`src/rtl/id_stage_pipe.sv`:
```
// RV32 decode stage: field decode, immediate generation, bypassed register file
// read, load-use bubble insertion and the flow-controlled ID/EX pipeline register.

package id_stage_pkg;

  typedef enum logic [2:0] {
    IMM_NONE,
    IMM_I,
    IMM_S,
    IMM_B,
    IMM_U,
    IMM_J
  } imm_type_e;

  localparam logic [6:0] OP_LOAD   = 7'b0000011;
  localparam logic [6:0] OP_IMM    = 7'b0010011;
  localparam logic [6:0] OP_JALR   = 7'b1100111;
  localparam logic [6:0] OP_STORE  = 7'b0100011;
  localparam logic [6:0] OP_BRANCH = 7'b1100011;
  localparam logic [6:0] OP_LUI    = 7'b0110111;
  localparam logic [6:0] OP_AUIPC  = 7'b0010111;
  localparam logic [6:0] OP_JAL    = 7'b1101111;
  localparam logic [6:0] OP_REG    = 7'b0110011;

  function automatic imm_type_e imm_type_of(input logic [6:0] op);
    case (op)
      OP_LOAD, OP_IMM, OP_JALR: return IMM_I;
      OP_STORE:                 return IMM_S;
      OP_BRANCH:                return IMM_B;
      OP_LUI, OP_AUIPC:         return IMM_U;
      OP_JAL:                   return IMM_J;
      default:                  return IMM_NONE;
    endcase
  endfunction

  function automatic logic uses_rs1(input logic [6:0] op);
    return !(op inside {OP_LUI, OP_AUIPC, OP_JAL});
  endfunction

  function automatic logic uses_rs2(input logic [6:0] op);
    return op inside {OP_REG, OP_STORE, OP_BRANCH};
  endfunction

endpackage

module id_stage_pipe
  import id_stage_pkg::*;
#(
  parameter int XLEN = 32,
  parameter int NREG = 32,
  parameter int PC_W = 32
) (
  input  logic            clk,
  input  logic            rst,
  input  logic            if_valid,
  input  logic [31:0]     if_inst,
  input  logic [PC_W-1:0] if_pc,
  output logic            id_ready,
  input  logic            ex_ready,
  input  logic            flush,
  input  logic            wb_we,
  input  logic [4:0]      wb_rd,
  input  logic [XLEN-1:0] wb_wd,
  output logic            idex_valid,
  output logic [PC_W-1:0] idex_pc,
  output logic [XLEN-1:0] idex_rd1,
  output logic [XLEN-1:0] idex_rd2,
  output logic [XLEN-1:0] idex_imm,
  output logic [4:0]      idex_rs1,
  output logic [4:0]      idex_rs2,
  output logic [4:0]      idex_rd,
  output logic [6:0]      idex_opcode,
  output logic [2:0]      idex_funct3,
  output logic [6:0]      idex_funct7,
  output logic            hazard_stall
);

  localparam int AW = $clog2(NREG);

  typedef struct packed {
    logic            valid;
    logic [PC_W-1:0] pc;
    logic [XLEN-1:0] rd1;
    logic [XLEN-1:0] rd2;
    logic [XLEN-1:0] imm;
    logic [4:0]      rs1;
    logic [4:0]      rs2;
    logic [4:0]      rd;
    logic [6:0]      opcode;
    logic [2:0]      funct3;
    logic [6:0]      funct7;
  } idex_t;

  logic [6:0]      opcode;
  logic [4:0]      rd;
  logic [4:0]      rs1;
  logic [4:0]      rs2;
  logic [2:0]      funct3;
  logic [6:0]      funct7;
  imm_type_e       imm_type;
  logic [XLEN-1:0] imm;
  logic [XLEN-1:0] rd1;
  logic [XLEN-1:0] rd2;
  logic            hold;
  idex_t           idex_q;
  idex_t           idex_d;

  assign opcode   = if_inst[6:0];
  assign rd       = if_inst[11:7];
  assign funct3   = if_inst[14:12];
  assign rs1      = if_inst[19:15];
  assign rs2      = if_inst[24:20];
  assign funct7   = if_inst[31:25];
  assign imm_type = imm_type_of(opcode);

  // Each immediate is assembled at its natural width and sign-extended by the cast.
  // NOTE: every always_comb output gets a default first so no path can infer a latch.
  always_comb begin
    imm = '0;
    case (imm_type)
      IMM_I:   imm = XLEN'($signed(if_inst[31:20]));
      IMM_S:   imm = XLEN'($signed({if_inst[31:25], if_inst[11:7]}));
      IMM_B:   imm = XLEN'($signed({if_inst[31], if_inst[7], if_inst[30:25],
                                    if_inst[11:8], 1'b0}));
      IMM_U:   imm = XLEN'($signed({if_inst[31:12], 12'b0}));
      IMM_J:   imm = XLEN'($signed({if_inst[31], if_inst[19:12], if_inst[20],
                                    if_inst[30:21], 1'b0}));
      default: imm = '0;
    endcase
  end

  // ---------------------------------------------------------------------------
  // Register file. x0 and indices beyond NREG are hard-wired to zero.
  // ---------------------------------------------------------------------------
  logic [XLEN-1:0] regs [NREG];

  function automatic logic idx_ok(input logic [4:0] idx);
    return (idx != 5'd0) && (32'(idx) < NREG);
  endfunction

  // NOTE: the register array is deliberately left out of reset; only pipeline
  // state is cleared, so the array maps onto plain storage without a reset net.
  always_ff @(posedge clk) begin
    if (wb_we && idx_ok(wb_rd)) regs[wb_rd[AW-1:0]] <= wb_wd;
  end

  // Write-first bypass lets a write-back and a dependent decode share a cycle.
  always_comb begin
    rd1 = '0;
    if (idx_ok(rs1)) begin
      if (wb_we && wb_rd == rs1) rd1 = wb_wd;
      else                       rd1 = regs[rs1[AW-1:0]];
    end
  end

  always_comb begin
    rd2 = '0;
    if (idx_ok(rs2)) begin
      if (wb_we && wb_rd == rs2) rd2 = wb_wd;
      else                       rd2 = regs[rs2[AW-1:0]];
    end
  end

  // ---------------------------------------------------------------------------
  // Hazard detection and flow control
  // ---------------------------------------------------------------------------
  // A load still in ID/EX cannot forward its data to the instruction behind it.
  assign hazard_stall = idex_q.valid && (idex_q.opcode == OP_LOAD) &&
                        (idex_q.rd != 5'd0) && if_valid &&
                        ((uses_rs1(opcode) && rs1 == idex_q.rd) ||
                         (uses_rs2(opcode) && rs2 == idex_q.rd));

  assign hold     = idex_q.valid && !ex_ready;
  assign id_ready = !hold && !hazard_stall && !flush;

  always_comb begin
    idex_d        = '0;
    idex_d.valid  = 1'b1;
    idex_d.pc     = if_pc;
    idex_d.rd1    = rd1;
    idex_d.rd2    = rd2;
    idex_d.imm    = imm;
    idex_d.rs1    = rs1;
    idex_d.rs2    = rs2;
    idex_d.rd     = rd;
    idex_d.opcode = opcode;
    idex_d.funct3 = funct3;
    idex_d.funct7 = funct7;
  end

  // ---------------------------------------------------------------------------
  // ID/EX register. Flush beats hold so a redirect kills a stalled entry.
  // ---------------------------------------------------------------------------
  // NOTE: sequential state uses non-blocking assignments so every register
  // samples pre-edge values regardless of statement order.
  always_ff @(posedge clk) begin
    if (rst) begin
      idex_q <= '0;
    end else if (flush) begin
      idex_q.valid <= 1'b0;
    end else if (hold) begin
      idex_q <= idex_q;
    end else if (hazard_stall) begin
      idex_q.valid <= 1'b0;
    end else if (if_valid) begin
      idex_q <= idex_d;
    end else begin
      idex_q.valid <= 1'b0;
    end
  end

  assign idex_valid  = idex_q.valid;
  assign idex_pc     = idex_q.pc;
  assign idex_rd1    = idex_q.rd1;
  assign idex_rd2    = idex_q.rd2;
  assign idex_imm    = idex_q.imm;
  assign idex_rs1    = idex_q.rs1;
  assign idex_rs2    = idex_q.rs2;
  assign idex_rd     = idex_q.rd;
  assign idex_opcode = idex_q.opcode;
  assign idex_funct3 = idex_q.funct3;
  assign idex_funct7 = idex_q.funct7;

endmodule
```
`config.mk`:
```
export PLATFORM = ihp-sg13g2
export DESIGN_NAME = id_stage_pipe
export DESIGN_NICKNAME = d
export VERILOG_FILES = /design/src/rtl/id_stage_pipe.sv
export SDC_FILE = /design/constraint.sdc
export NUM_CORES = 2
export LEC_CHECK = 0
export BUFFER_PORTS_ARGS = -buffer_cell sg13g2_buf_4
export CAP_MARGIN = 15
export CORE_MARGIN = 20
export CORE_UTILIZATION = 55
export DETAILED_ROUTE_END_ITERATION = 6
export PLACE_DENSITY = 0.75
export SKIP_LAST_GASP = 1
export SLEW_MARGIN = 0
export SYNTH_ARGS = -nofsm -noshare
export SYNTH_HDL_FRONTEND = slang
export SYNTH_SLANG_ARGS = --single-unit
```
`constraint.sdc`:
```
create_clock -name clk -period 2.2 [get_ports clk]
set_input_delay 0.33 -clock clk [delete_from_list [all_inputs] [get_ports clk]]
set_output_delay 0.33 -clock clk [all_outputs]
set_load 0.005 [all_outputs]
```
`ihp-sg13g2_excerpts/config.mk`:
```
# Excerpt of ihp-sg13g2/config.mk
# A value set with ?= is a default, which the design's own settings replace.
export DONT_USE_CELLS += \
sg13g2_lgcp_1 \
sg13g2_sighold \
sg13g2_slgcp_1 \
sg13g2_dfrbp_2
export IO_PLACER_V ?= Metal2
export IO_PLACER_H ?= Metal3
export MIN_ROUTING_LAYER    ?= Metal2
export MAX_ROUTING_LAYER    ?= Metal5
```
`ihp-sg13g2_excerpts/tech.lef`:
```
# Excerpt of ihp-sg13g2/lef/sg13g2_tech.lef
LAYER Metal2
  TYPE ROUTING ;
  DIRECTION VERTICAL ;
  PITCH 0.48 ;
  WIDTH 0.20 ;
END Metal2
LAYER Metal3
  TYPE ROUTING ;
  DIRECTION HORIZONTAL ;
  PITCH 0.42 ;
  WIDTH 0.20 ;
END Metal3
LAYER Metal4
  TYPE ROUTING ;
  DIRECTION VERTICAL ;
  PITCH 0.48 ;
  WIDTH 0.20 ;
END Metal4
LAYER Metal5
  TYPE ROUTING ;
  DIRECTION HORIZONTAL ;
  PITCH 0.42 ;
  WIDTH 0.20 ;
END Metal5
# Excerpt of ihp-sg13g2/lef/sg13g2_stdcell.lef
SITE CoreSite
  CLASS CORE ;
  SIZE 0.48 BY 3.78 ;
END CoreSite
```
`ihp-sg13g2_excerpts/setRC.tcl`:
```
# Excerpt of ihp-sg13g2/setRC.tcl
# kohm/um and pF/um, for estimates until the routed wires are extracted.
set_layer_rc -layer Metal2 -resistance 2.53519E-03 -capacitance 1.69121E-04
set_layer_rc -layer Metal3 -resistance 1.54329E-03 -capacitance 1.82832E-04
set_layer_rc -layer Metal4 -resistance 6.31424E-04 -capacitance 1.66454E-04
set_layer_rc -layer Metal5 -resistance 6.84051E-04 -capacitance 8.57431E-05
set_wire_rc -signal -resistance 2.07259E-03 -capacitance 1.73072E-04
set_wire_rc -clock -resistance 2.48603E-03 -capacitance 1.44812E-04
```
`ihp-sg13g2_excerpts/cells.lib`:
```
/* An excerpt, not the whole library; the values are those that the flow read. It holds, for a
   selection of cell families, the type with the most total area after synthesis. Some cells of the
   worst setup path after layout are included. Some of that path's arcs have their delay table, in
   full. Other cells, attributes and tables are omitted. */
/* ihp-sg13g2/lib/sg13g2_stdcell_typ_1p20V_25C.lib */
library (sg13g2_stdcell_typ_1p20V_25C) {
  delay_model : table_lookup;
  capacitive_load_unit (1,pf);
  leakage_power_unit : "1pW";
  time_unit : "1ns";
  voltage_unit : "1V";
  input_threshold_pct_fall : 50;
  input_threshold_pct_rise : 50;
  nom_temperature : 25;
  nom_voltage : 1.2;
  output_threshold_pct_fall : 50;
  output_threshold_pct_rise : 50;
  slew_lower_threshold_pct_fall : 20;
  slew_lower_threshold_pct_rise : 20;
  slew_upper_threshold_pct_fall : 80;
  slew_upper_threshold_pct_rise : 80;
  operating_conditions (sg13g2_stdcell_typ_1p20V_25C) {
    process : 1;
    temperature : 25;
    voltage : 1.2;
  }
  lu_table_template (TIMING_DELAY_7x7ds1) {
    variable_1 : input_net_transition;
    variable_2 : total_output_net_capacitance;
  }
  cell (sg13g2_a221oi_1) {
    area : 14.5152;
    cell_leakage_power : 157.856;
    pin (Y) {
      direction : "output";
      function : "!((A1*A2)+(B1*B2)+C1)";
      max_capacitance : 0.3;
    }
    pin (A1) {
      direction : "input";
      capacitance : 0.00296655;
    }
    pin (A2) {
      direction : "input";
      capacitance : 0.00300247;
    }
    pin (B1) {
      direction : "input";
      capacitance : 0.00292453;
    }
    pin (B2) {
      direction : "input";
      capacitance : 0.00302059;
    }
    pin (C1) {
      direction : "input";
      capacitance : 0.0028559;
    }
  }
  cell (sg13g2_buf_1) {
    area : 7.2576;
    cell_leakage_power : 110.317;
    pin (X) {
      direction : "output";
      function : "A";
      max_capacitance : 0.3;
    }
    pin (A) {
      direction : "input";
      capacitance : 0.00226339;
    }
  }
  cell (sg13g2_dfrbpq_1) {
    area : 48.9888;
    cell_leakage_power : 510.516;
    pin (Q) {
      direction : "output";
      function : "IQ";
      max_capacitance : 0.3;
    }
    pin (CLK) {
      direction : "input";
      capacitance : 0.00276968;
    }
    pin (D) {
      direction : "input";
      capacitance : 0.00141962;
    }
    pin (RESET_B) {
      direction : "input";
      capacitance : 0.00508666;
    }
    ff (IQ,IQN) {
      clear : "RESET_B'";
      clocked_on : "CLK";
      next_state : "D";
    }
  }
  cell (sg13g2_mux2_1) {
    area : 18.144;
    cell_leakage_power : 246.339;
    pin (X) {
      direction : "output";
      function : "(!S*A0)+(S*A1)";
      max_capacitance : 0.3;
    }
    pin (A0) {
      direction : "input";
      capacitance : 0.00278055;
    }
    pin (A1) {
      direction : "input";
      capacitance : 0.00288461;
    }
    pin (S) {
      direction : "input";
      capacitance : 0.00505031;
    }
  }
  cell (sg13g2_nand3b_1) {
    area : 12.7008;
    pin (Y) {
      direction : "output";
      function : "!(!A_N*B*C)";
      max_capacitance : 0.3;
      timing () {
        related_pin : "C";
        timing_sense : negative_unate;
        timing_type : combinational;
        cell_fall (TIMING_DELAY_7x7ds1) {
          index_1 ("0.0186, 0.0966, 0.174, 0.3294, 0.6408, 1.263, 2.5074");
          index_2 ("0.001, 0.0234, 0.039, 0.0648, 0.108, 0.18, 0.3");
          values ( \
            "0.0602347, 0.196311, 0.289526, 0.443685, 0.701302, 1.13078, 1.84671", \
            "0.0852217, 0.226951, 0.320666, 0.475036, 0.733121, 1.16292, 1.87931", \
            "0.10193, 0.253028, 0.347963, 0.502714, 0.761096, 1.19073, 1.90678", \
            "0.125252, 0.297875, 0.3982, 0.556315, 0.81563, 1.24579, 1.96327", \
            "0.156048, 0.372453, 0.48493, 0.655241, 0.923731, 1.35708, 2.07363", \
            "0.194118, 0.488339, 0.623842, 0.820704, 1.115, 1.57035, 2.29791", \
            "0.252543, 0.653643, 0.835225, 1.07949, 1.42691, 1.93549, 2.71271" \
          );
        }
      }
    }
    pin (A_N) {
      direction : "input";
      capacitance : 0.00222256;
    }
    pin (B) {
      direction : "input";
      capacitance : 0.00297309;
    }
    pin (C) {
      direction : "input";
      capacitance : 0.00298984;
    }
  }
  cell (sg13g2_or2_1) {
    area : 9.072;
    pin (X) {
      direction : "output";
      function : "(A+B)";
      max_capacitance : 0.3;
      timing () {
        related_pin : "B";
        timing_sense : positive_unate;
        timing_type : combinational;
        cell_fall (TIMING_DELAY_7x7ds1) {
          index_1 ("0.0186, 0.0966, 0.174, 0.3294, 0.6408, 1.263, 2.5074");
          index_2 ("0.001, 0.0234, 0.039, 0.0648, 0.108, 0.18, 0.3");
          values ( \
            "0.0860163, 0.150795, 0.186651, 0.244755, 0.340859, 0.500857, 0.767174", \
            "0.117977, 0.183621, 0.219802, 0.277703, 0.373874, 0.533891, 0.800031", \
            "0.140645, 0.207804, 0.244218, 0.302437, 0.398807, 0.558768, 0.825166", \
            "0.173712, 0.24389, 0.280525, 0.338969, 0.435678, 0.595908, 0.862273", \
            "0.219241, 0.296161, 0.333912, 0.39195, 0.488291, 0.648049, 0.914875", \
            "0.278542, 0.368128, 0.406942, 0.465618, 0.561354, 0.720658, 0.987016", \
            "0.355177, 0.464747, 0.507278, 0.568846, 0.667107, 0.827075, 1.09223" \
          );
        }
      }
    }
    pin (A) {
      direction : "input";
      capacitance : 0.00246875;
    }
    pin (B) {
      direction : "input";
      capacitance : 0.00229712;
    }
  }
}
```
Word level (Yosys, flattened, before mapping)
Memory sizes are Yosys's and may differ from the RTL's.
Cells that the tools add are included.
Word-level totals
  flip-flop bits (word level): 161
  bits in writable memories: 1024
  input bits: 107
  memories kept: 1
Cells by class
  equality and inequality tests: 19
  mux-type cells: 10
  bitwise gates (word level): 3
  reductions and logical operators: 28
Memory list
  regs: words 32, width 32, read ports 2, clocked after Yosys merged registers in 0, write ports 1, line 135  | logic [XLEN-1:0] regs [NREG];
Operator list (number)
  $pmux 32 s5: 1
  $mux 32: 4
  $eq 7x6->1 const B: 3
  $eq 7x7->1 const B: 3
  $eq 5x5->1: 4
  $reduce_bool 5->1: 4
  $pmux 3 s5: 1
  $eq 7x2->1 const B: 2
  $eq 7x5->1 const B: 2
  $logic_and 1x1->1: 12
  $eq 3x2->1 const B: 2
  $eq 3x3->1 const B: 2
  $reduce_bool 3->1: 2
  $logic_not 1->1: 5
  $mux 1: 4
  $reduce_and 4->1: 1
  $reduce_or 2->1: 2
  $eq 3x1->1 const B: 1
  $not 1->1: 3
  $reduce_or 3->1: 1
  $logic_or 1x1->1: 1

Depth between registers and ports, before layout
  depth after elaboration: 9
  mapped depth: 14
  depth with buffers taken out: 8

Least setup slack after synthesis
OpenSTA, ideal clock, no wires.
  path type: input to register
  start point: input port if_inst[5]
  end point: register idex_q, in the netlist idex_imm[23]
  arrival: 1516 ps
  required time: 2070 ps
  slack: 554 ps
  stages: 14
  buffers on the path: 7
  cells stage by stage: buf_8 > nor2b_2 > buf_8 > a22oi_1 > nor3_2 > buf_8 > o21ai_1 > buf_4 > a21o_1 > buf_8 > buf_16 > buf_16 > a221oi_1 > nor3_2
On the way
  word-level cells in the longest chain between the ends: 8
  elaborated cells on any way between the ends: 27
  classes of those cells: 14 x eq/ne; 2 x mux; 1 x bitwise; 10 x reduce/logical
Ends and longest elaborated chain
  from (decl): line 56  | input logic [31:0] if_inst,
  parallel branches: the longest is 8 deep, another holds $pmux 32 s5
  to (signal assigned): line 202  | idex_q <= idex_q;
  to (signal assigned): line 206  | idex_q <= idex_d;
  to (decl): line 105  | idex_t idex_q;
Several ways; the timed one is not identified.
A chain may end at the register's enable or synchronous reset.

Worst setup path after layout
  start point: input port flush
  end point: register idex_q, in the netlist idex_rd1[31]
On the way
  word-level cells in the longest chain between the ends: 2
Ends and longest elaborated chain
  from (decl): line 60  | input logic flush,
  $not 1->1 (no source line)
  $reduce_and 4->1 (no source line)
Every way passes these cells.

Cells and area after synthesis, for the excerpt's cell types
Cells by type
  dfrbpq_1: number 1153, area of all instances 56484.1 µm²
  mux2_1: number 1312, area of all instances 23804.9 µm²
  a221oi_1: number 208, area of all instances 3019.2 µm²
  buf_1: number 253, area of all instances 1836.2 µm²
  nand3b_1: number 5, area of all instances 63.5 µm²
  or2_1: number 7, area of all instances 63.5 µm²
  types not in the excerpt (31): number 1587, area of all instances 27332.6 µm²
  all cells: number 4525, area of all instances 112604.0 µm²

Cell delays on the worst setup path of the routed design
Extracted parasitics: loads include the wires, and delays are computed at the effective capacitance, not at the whole load.
Start of the path
  path type: input to register
  input arrival: 0.3300 ns
Arc by arc
  dlygate4sd3_1: timing arc A -> X, edges fall -> fall, input wire delay 0.0000 ns, input slew 0.0001 ns, output load 0.0068 pF, arc delay 0.3688 ns
  buf_4: timing arc A -> X, edges fall -> fall, input wire delay 0.0001 ns, input slew 0.0472 ns, output load 0.0152 pF, arc delay 0.0860 ns
  inv_1: timing arc A -> Y, edges fall -> rise, input wire delay 0.0002 ns, input slew 0.0270 ns, output load 0.0045 pF, arc delay 0.0332 ns
  nand3b_1: timing arc C -> Y, edges rise -> fall, input wire delay 0.0000 ns, input slew 0.0273 ns, output load 0.0319 pF, arc delay 0.2501 ns
  nor2_2: timing arc B -> Y, edges fall -> rise, input wire delay 0.0006 ns, input slew 0.2798 ns, output load 0.0220 pF, arc delay 0.1836 ns
  nand2_1: timing arc B -> Y, edges rise -> fall, input wire delay 0.0004 ns, input slew 0.1574 ns, output load 0.0030 pF, arc delay 0.0818 ns
  or2_1: timing arc B -> X, edges fall -> fall, input wire delay 0.0000 ns, input slew 0.0456 ns, output load 0.1015 pF, arc delay 0.3360 ns
  buf_8: timing arc A -> X, edges fall -> fall, input wire delay 0.0019 ns, input slew 0.3186 ns, output load 0.0636 pF, arc delay 0.1819 ns
  buf_4: timing arc A -> X, edges fall -> fall, input wire delay 0.0029 ns, input slew 0.0494 ns, output load 0.0762 pF, arc delay 0.1269 ns
  nor4_1: timing arc B -> Y, edges fall -> rise, input wire delay 0.0038 ns, input slew 0.0741 ns, output load 0.0097 pF, arc delay 0.2330 ns
  nand2b_1: timing arc A_N -> Y, edges rise -> rise, input wire delay 0.0003 ns, input slew 0.2204 ns, output load 0.0043 pF, arc delay 0.1252 ns
End of the path
  arrival: 2.3469 ns
  required time: 2.4994 ns
  slack: 0.1525 ns

==> impl_metrics.json <==
{
  "post_dr_wirelength_cell_um": 41.9,
  "cts.sink_count": 1153,
  "tritoncts": "done",
  "layout_worst_path_cycle_share_pct": 93.1,
  "cap_violations": 0,
  "final.fill_count": 8599,
  "crit_slowest_cell": "dlygate4sd3_1",
  "routed_via_density": 6.76,
  "buffer_ports.inserted": 269,
  "final-instance-count-excl-fill": 6434,
  "metal3_usage_pct": 23.9,
  "fin_worst_hold_slack_ns": 0.0952,
  "timing.max_slew.rel_slack_pct": 71.7,
  "report.final.setup_viol": 0,
  "hp-class": "input pin to flop",
  "number_of_flip_flops_and_latches_in_the_synthesized_netlist": 1153,
  "chipHeight_um": 492,
  "primary_ff_master_synth": "dfrbpq_1",
  "grt_util_metal2_pct": 32.1,
  "min_period_ns": 2.05,
  "tap_cells": 0,
  "worst-slew-pin-transition_ns": 0.709,
  "num_vias": 43500,
  "path_cells": "dlygate4sd3_1, buf_4, inv_1, nand3b_1, nor2_2, nand2_1, or2_1, buf_8, buf_4, nor4_1, nand2b_1",
  "syn_area_per_cell_um2": 24.9,
  "timing.critical_path.to_type": "flop",
  "kind_of_critical_path": "input pin to flop",
  "leakage_nw": 5180,
  "n_antenna_cell": 0,
  "cellPowerDensity_nw_per_um2": 463,
  "insertion_delay_ns": 0.43,
  "clk_pin_slew_worst_paths_ns": 0.02,
  "dr.pass1.iters": 5,
  "place_congestion": 0.582,
  "ys_seq_area_share_pct": 50.2,
  "register_area_um2": 56500,
  "grt_max_degree": 17,
  "grt_pass1_wl_mm": 386,
  "pins_over_their_fanout_limit": 1,
  "floorplan.die.width_um": 492,
  "critical_path_arrival_ns": 2.35,
  "detailedPlacementHpwl_mm": 204,
  "flow.area_growth_from_synthesis_pct": 21.1,
  "grt_antenna_before_repair": 0,
  "dr.first_iter.drc_count": 2760,
  "post_route_cells_drive_above_1_share_pct": 12.8,
  "top_usage_layer": "Metal2",
  "multi_input_area_um2": 49900,
  "critPathLaunchType": "input pin",
  "drt_wl_total_mm": 269,
  "grt.total_usage_pct": 13.9,
  "design.final.nets": 6526,
  "hold_viol_final": 0,
  "first_global_vias": 45000,
  "max_freq_mhz": 488,
  "drc": 0,
  "critical_path_peak_fanout": 6,
  "post_synth_inst_count": 4525,
  "placed_instance_count": 6178,
  "antenna_left": 0,
  "cts_buffer_depth": 4,
  "cp.required_ns": 2.50,
  "clockRootBuffer": "buf_16",
  "yosysWarnings": 2,
  "fin_skew_ns": 0.0197,
  "unrepaired_setup_endpoints_after_global_routing": "no",
  "fp-row-count": 118,
  "clock_tree.htree_level_count": 5,
  "ff2ff_setup_slack_ns": 0.21,
  "violations": "max-fanout violations",
  "post_cts_resize_count": 0,
  "path_common_cell": "buf_4",
  "overflow": 0,
  "outcome": "complete, but fails checks",
  "slew_violations": 0,
  "initial_cell_density_of_the_core_pct": 55.8,
  "syn-cell-area_um2": 113000,
  "die-area_um2": 243000,
  "floorplan.core_area_um2": 202000,
  "floorplan.io_pins": 270,
  "cp_slowest_stage_delay_ns": 0.37,
  "peakVddDrop_mv": 16.5,
  "clock_buffer_count_from_cts": 194,
  "metal4_usage_pct": 0.300,
  "ys_types": 37
}
==> registers in the layout, summed over array words and instances, names as in the netlist <==
signal       flops
idex_funct3      3
idex_funct7      7
idex_imm        32
idex_opcode      7
idex_pc         32
idex_rd          5
idex_rd1        32
idex_rd2        32
idex_rs1         5
idex_rs2         5
idex_valid       1
regs           992
==> layer usage <==
metal	share of wire [%]	wire length, um
Metal5	0.26	711
Metal4	3.7	10100
Metal3	47	128000
Metal2	49	131000
==> layout by cell type (no fill, tap or decap), types with 3 or more instances in the layout <==
master            n
a21oi_1          84
a21oi_2           3
a221oi_1        208
a22oi_1         131
and2_1           11
buf_1           530
buf_16          212
buf_2           182
buf_4           328
buf_8            39
dfrbpq_1       1153
dlygate4sd3_1    44
inv_1            11
mux2_1         1312
mux4_1          384
nand2_1         208
nand2b_1        135
nand3_1          15
nand3b_1          5
nand4_1           5
nor2_1          119
nor2_2            3
nor2b_1          10
nor3_1           29
nor3_2           10
nor4_1           30
nor4_2           41
o21ai_1           4
or2_1             7
tiehi          1153
xnor2_1          10
xor2_1           10
==> repair_timing <==
item                                    CTS  global route
hold endpoints to repair                 46             1
setup buffers                             0             1
endpoints found under the setup margin    0             2
hold buffers                             43             1
==> Yosys cell counts, types with 30 or more instances <==
cell	number	area (um^2)
nand2_1	208	1510
nor4_1	30	327
nor4_2	41	893
a22oi_1	131	1420
buf_8	31	731
nor2_1	119	864
mux4_1	384	14600
mux2_1	1312	23800
buf_2	188	1710
buf_1	253	1840
a221oi_1	208	3020
a21oi_1	84	762
nand2b_1	135	1220
buf_4	96	1390
dfrbpq_1	1153	56500
==> worst max-delay path, delay by kind of cell <==
kind	cells	cell delay, ns
simple gates	6	1.21
buf+inv	5	0.80
==> cell families (layout without fill, tap and decap cells) <==
kind of cell | Yosys count | in the layout | share of synthesized area [%]
AOI/OAI and AO/OA | 431 | 431 | 4.70
muxes | 1696 | 1696 | 34.1
other | 1 | 1153 | 0.00645
buffers and inverters | 590 | 1347 | 5.53
xor gates and xnor gates | 20 | 20 | 0.258
DFF | 1153 | 1153 | 50.2
and+or+nand+nor | 634 | 634 | 5.20
==> final timing paths <==
kind	startpoint	to	depth (start not counted)
setup reg to reg	idex_valid$_SDFFE_PP0N_	idex_rd1[31]$_SDFFE_PP0P_	9
hold / removal	if_pc[20]	idex_pc[20]$_SDFFE_PP0P_	3
hold reg to reg	idex_pc[2]$_SDFFE_PP0P_	idex_pc[2]$_SDFFE_PP0P_	2
setup / recovery	flush	idex_rd1[31]$_SDFFE_PP0P_	11
==> area by class of cell <==
cell class,count,share of cell area [%]
clock buffer,210,6.99
timing repair buffer,1125,8.79
sequential,1153,41.4
clock inverter,1,0.00399
multi-input combinational,2781,36.6
inverter,11,0.0479
tie,1153,6.14
==> stage by stage <==
stage               setup slack [ns]  setup TNS (ns)  utilization, %  instance area (um^2)  power [mW]
global placement             -0.0541         -0.0819            62.5                126000        42.1
detailed placement           -0.0142         -0.0142            62.5                126000        42.3
floorplan                      0.554               0               -                121000        40.1
finish                         0.153               0            67.6                136000        63.1
global route                  0.0424               0            67.6                136000        64.6
CTS                           0.0303               0            67.6                136000        62.9
==> report_power, final <==
part | internal (mW) | total (mW) | switching (mW)
clock | 13.9 | 20.6 | 6.76
combinational | 4.55 | 7.37 | 2.82
sequential | 33.1 | 35.1 | 1.93
total | 51.6 | 63.1 | 11.5
Power figures use the tool's default switching activity.
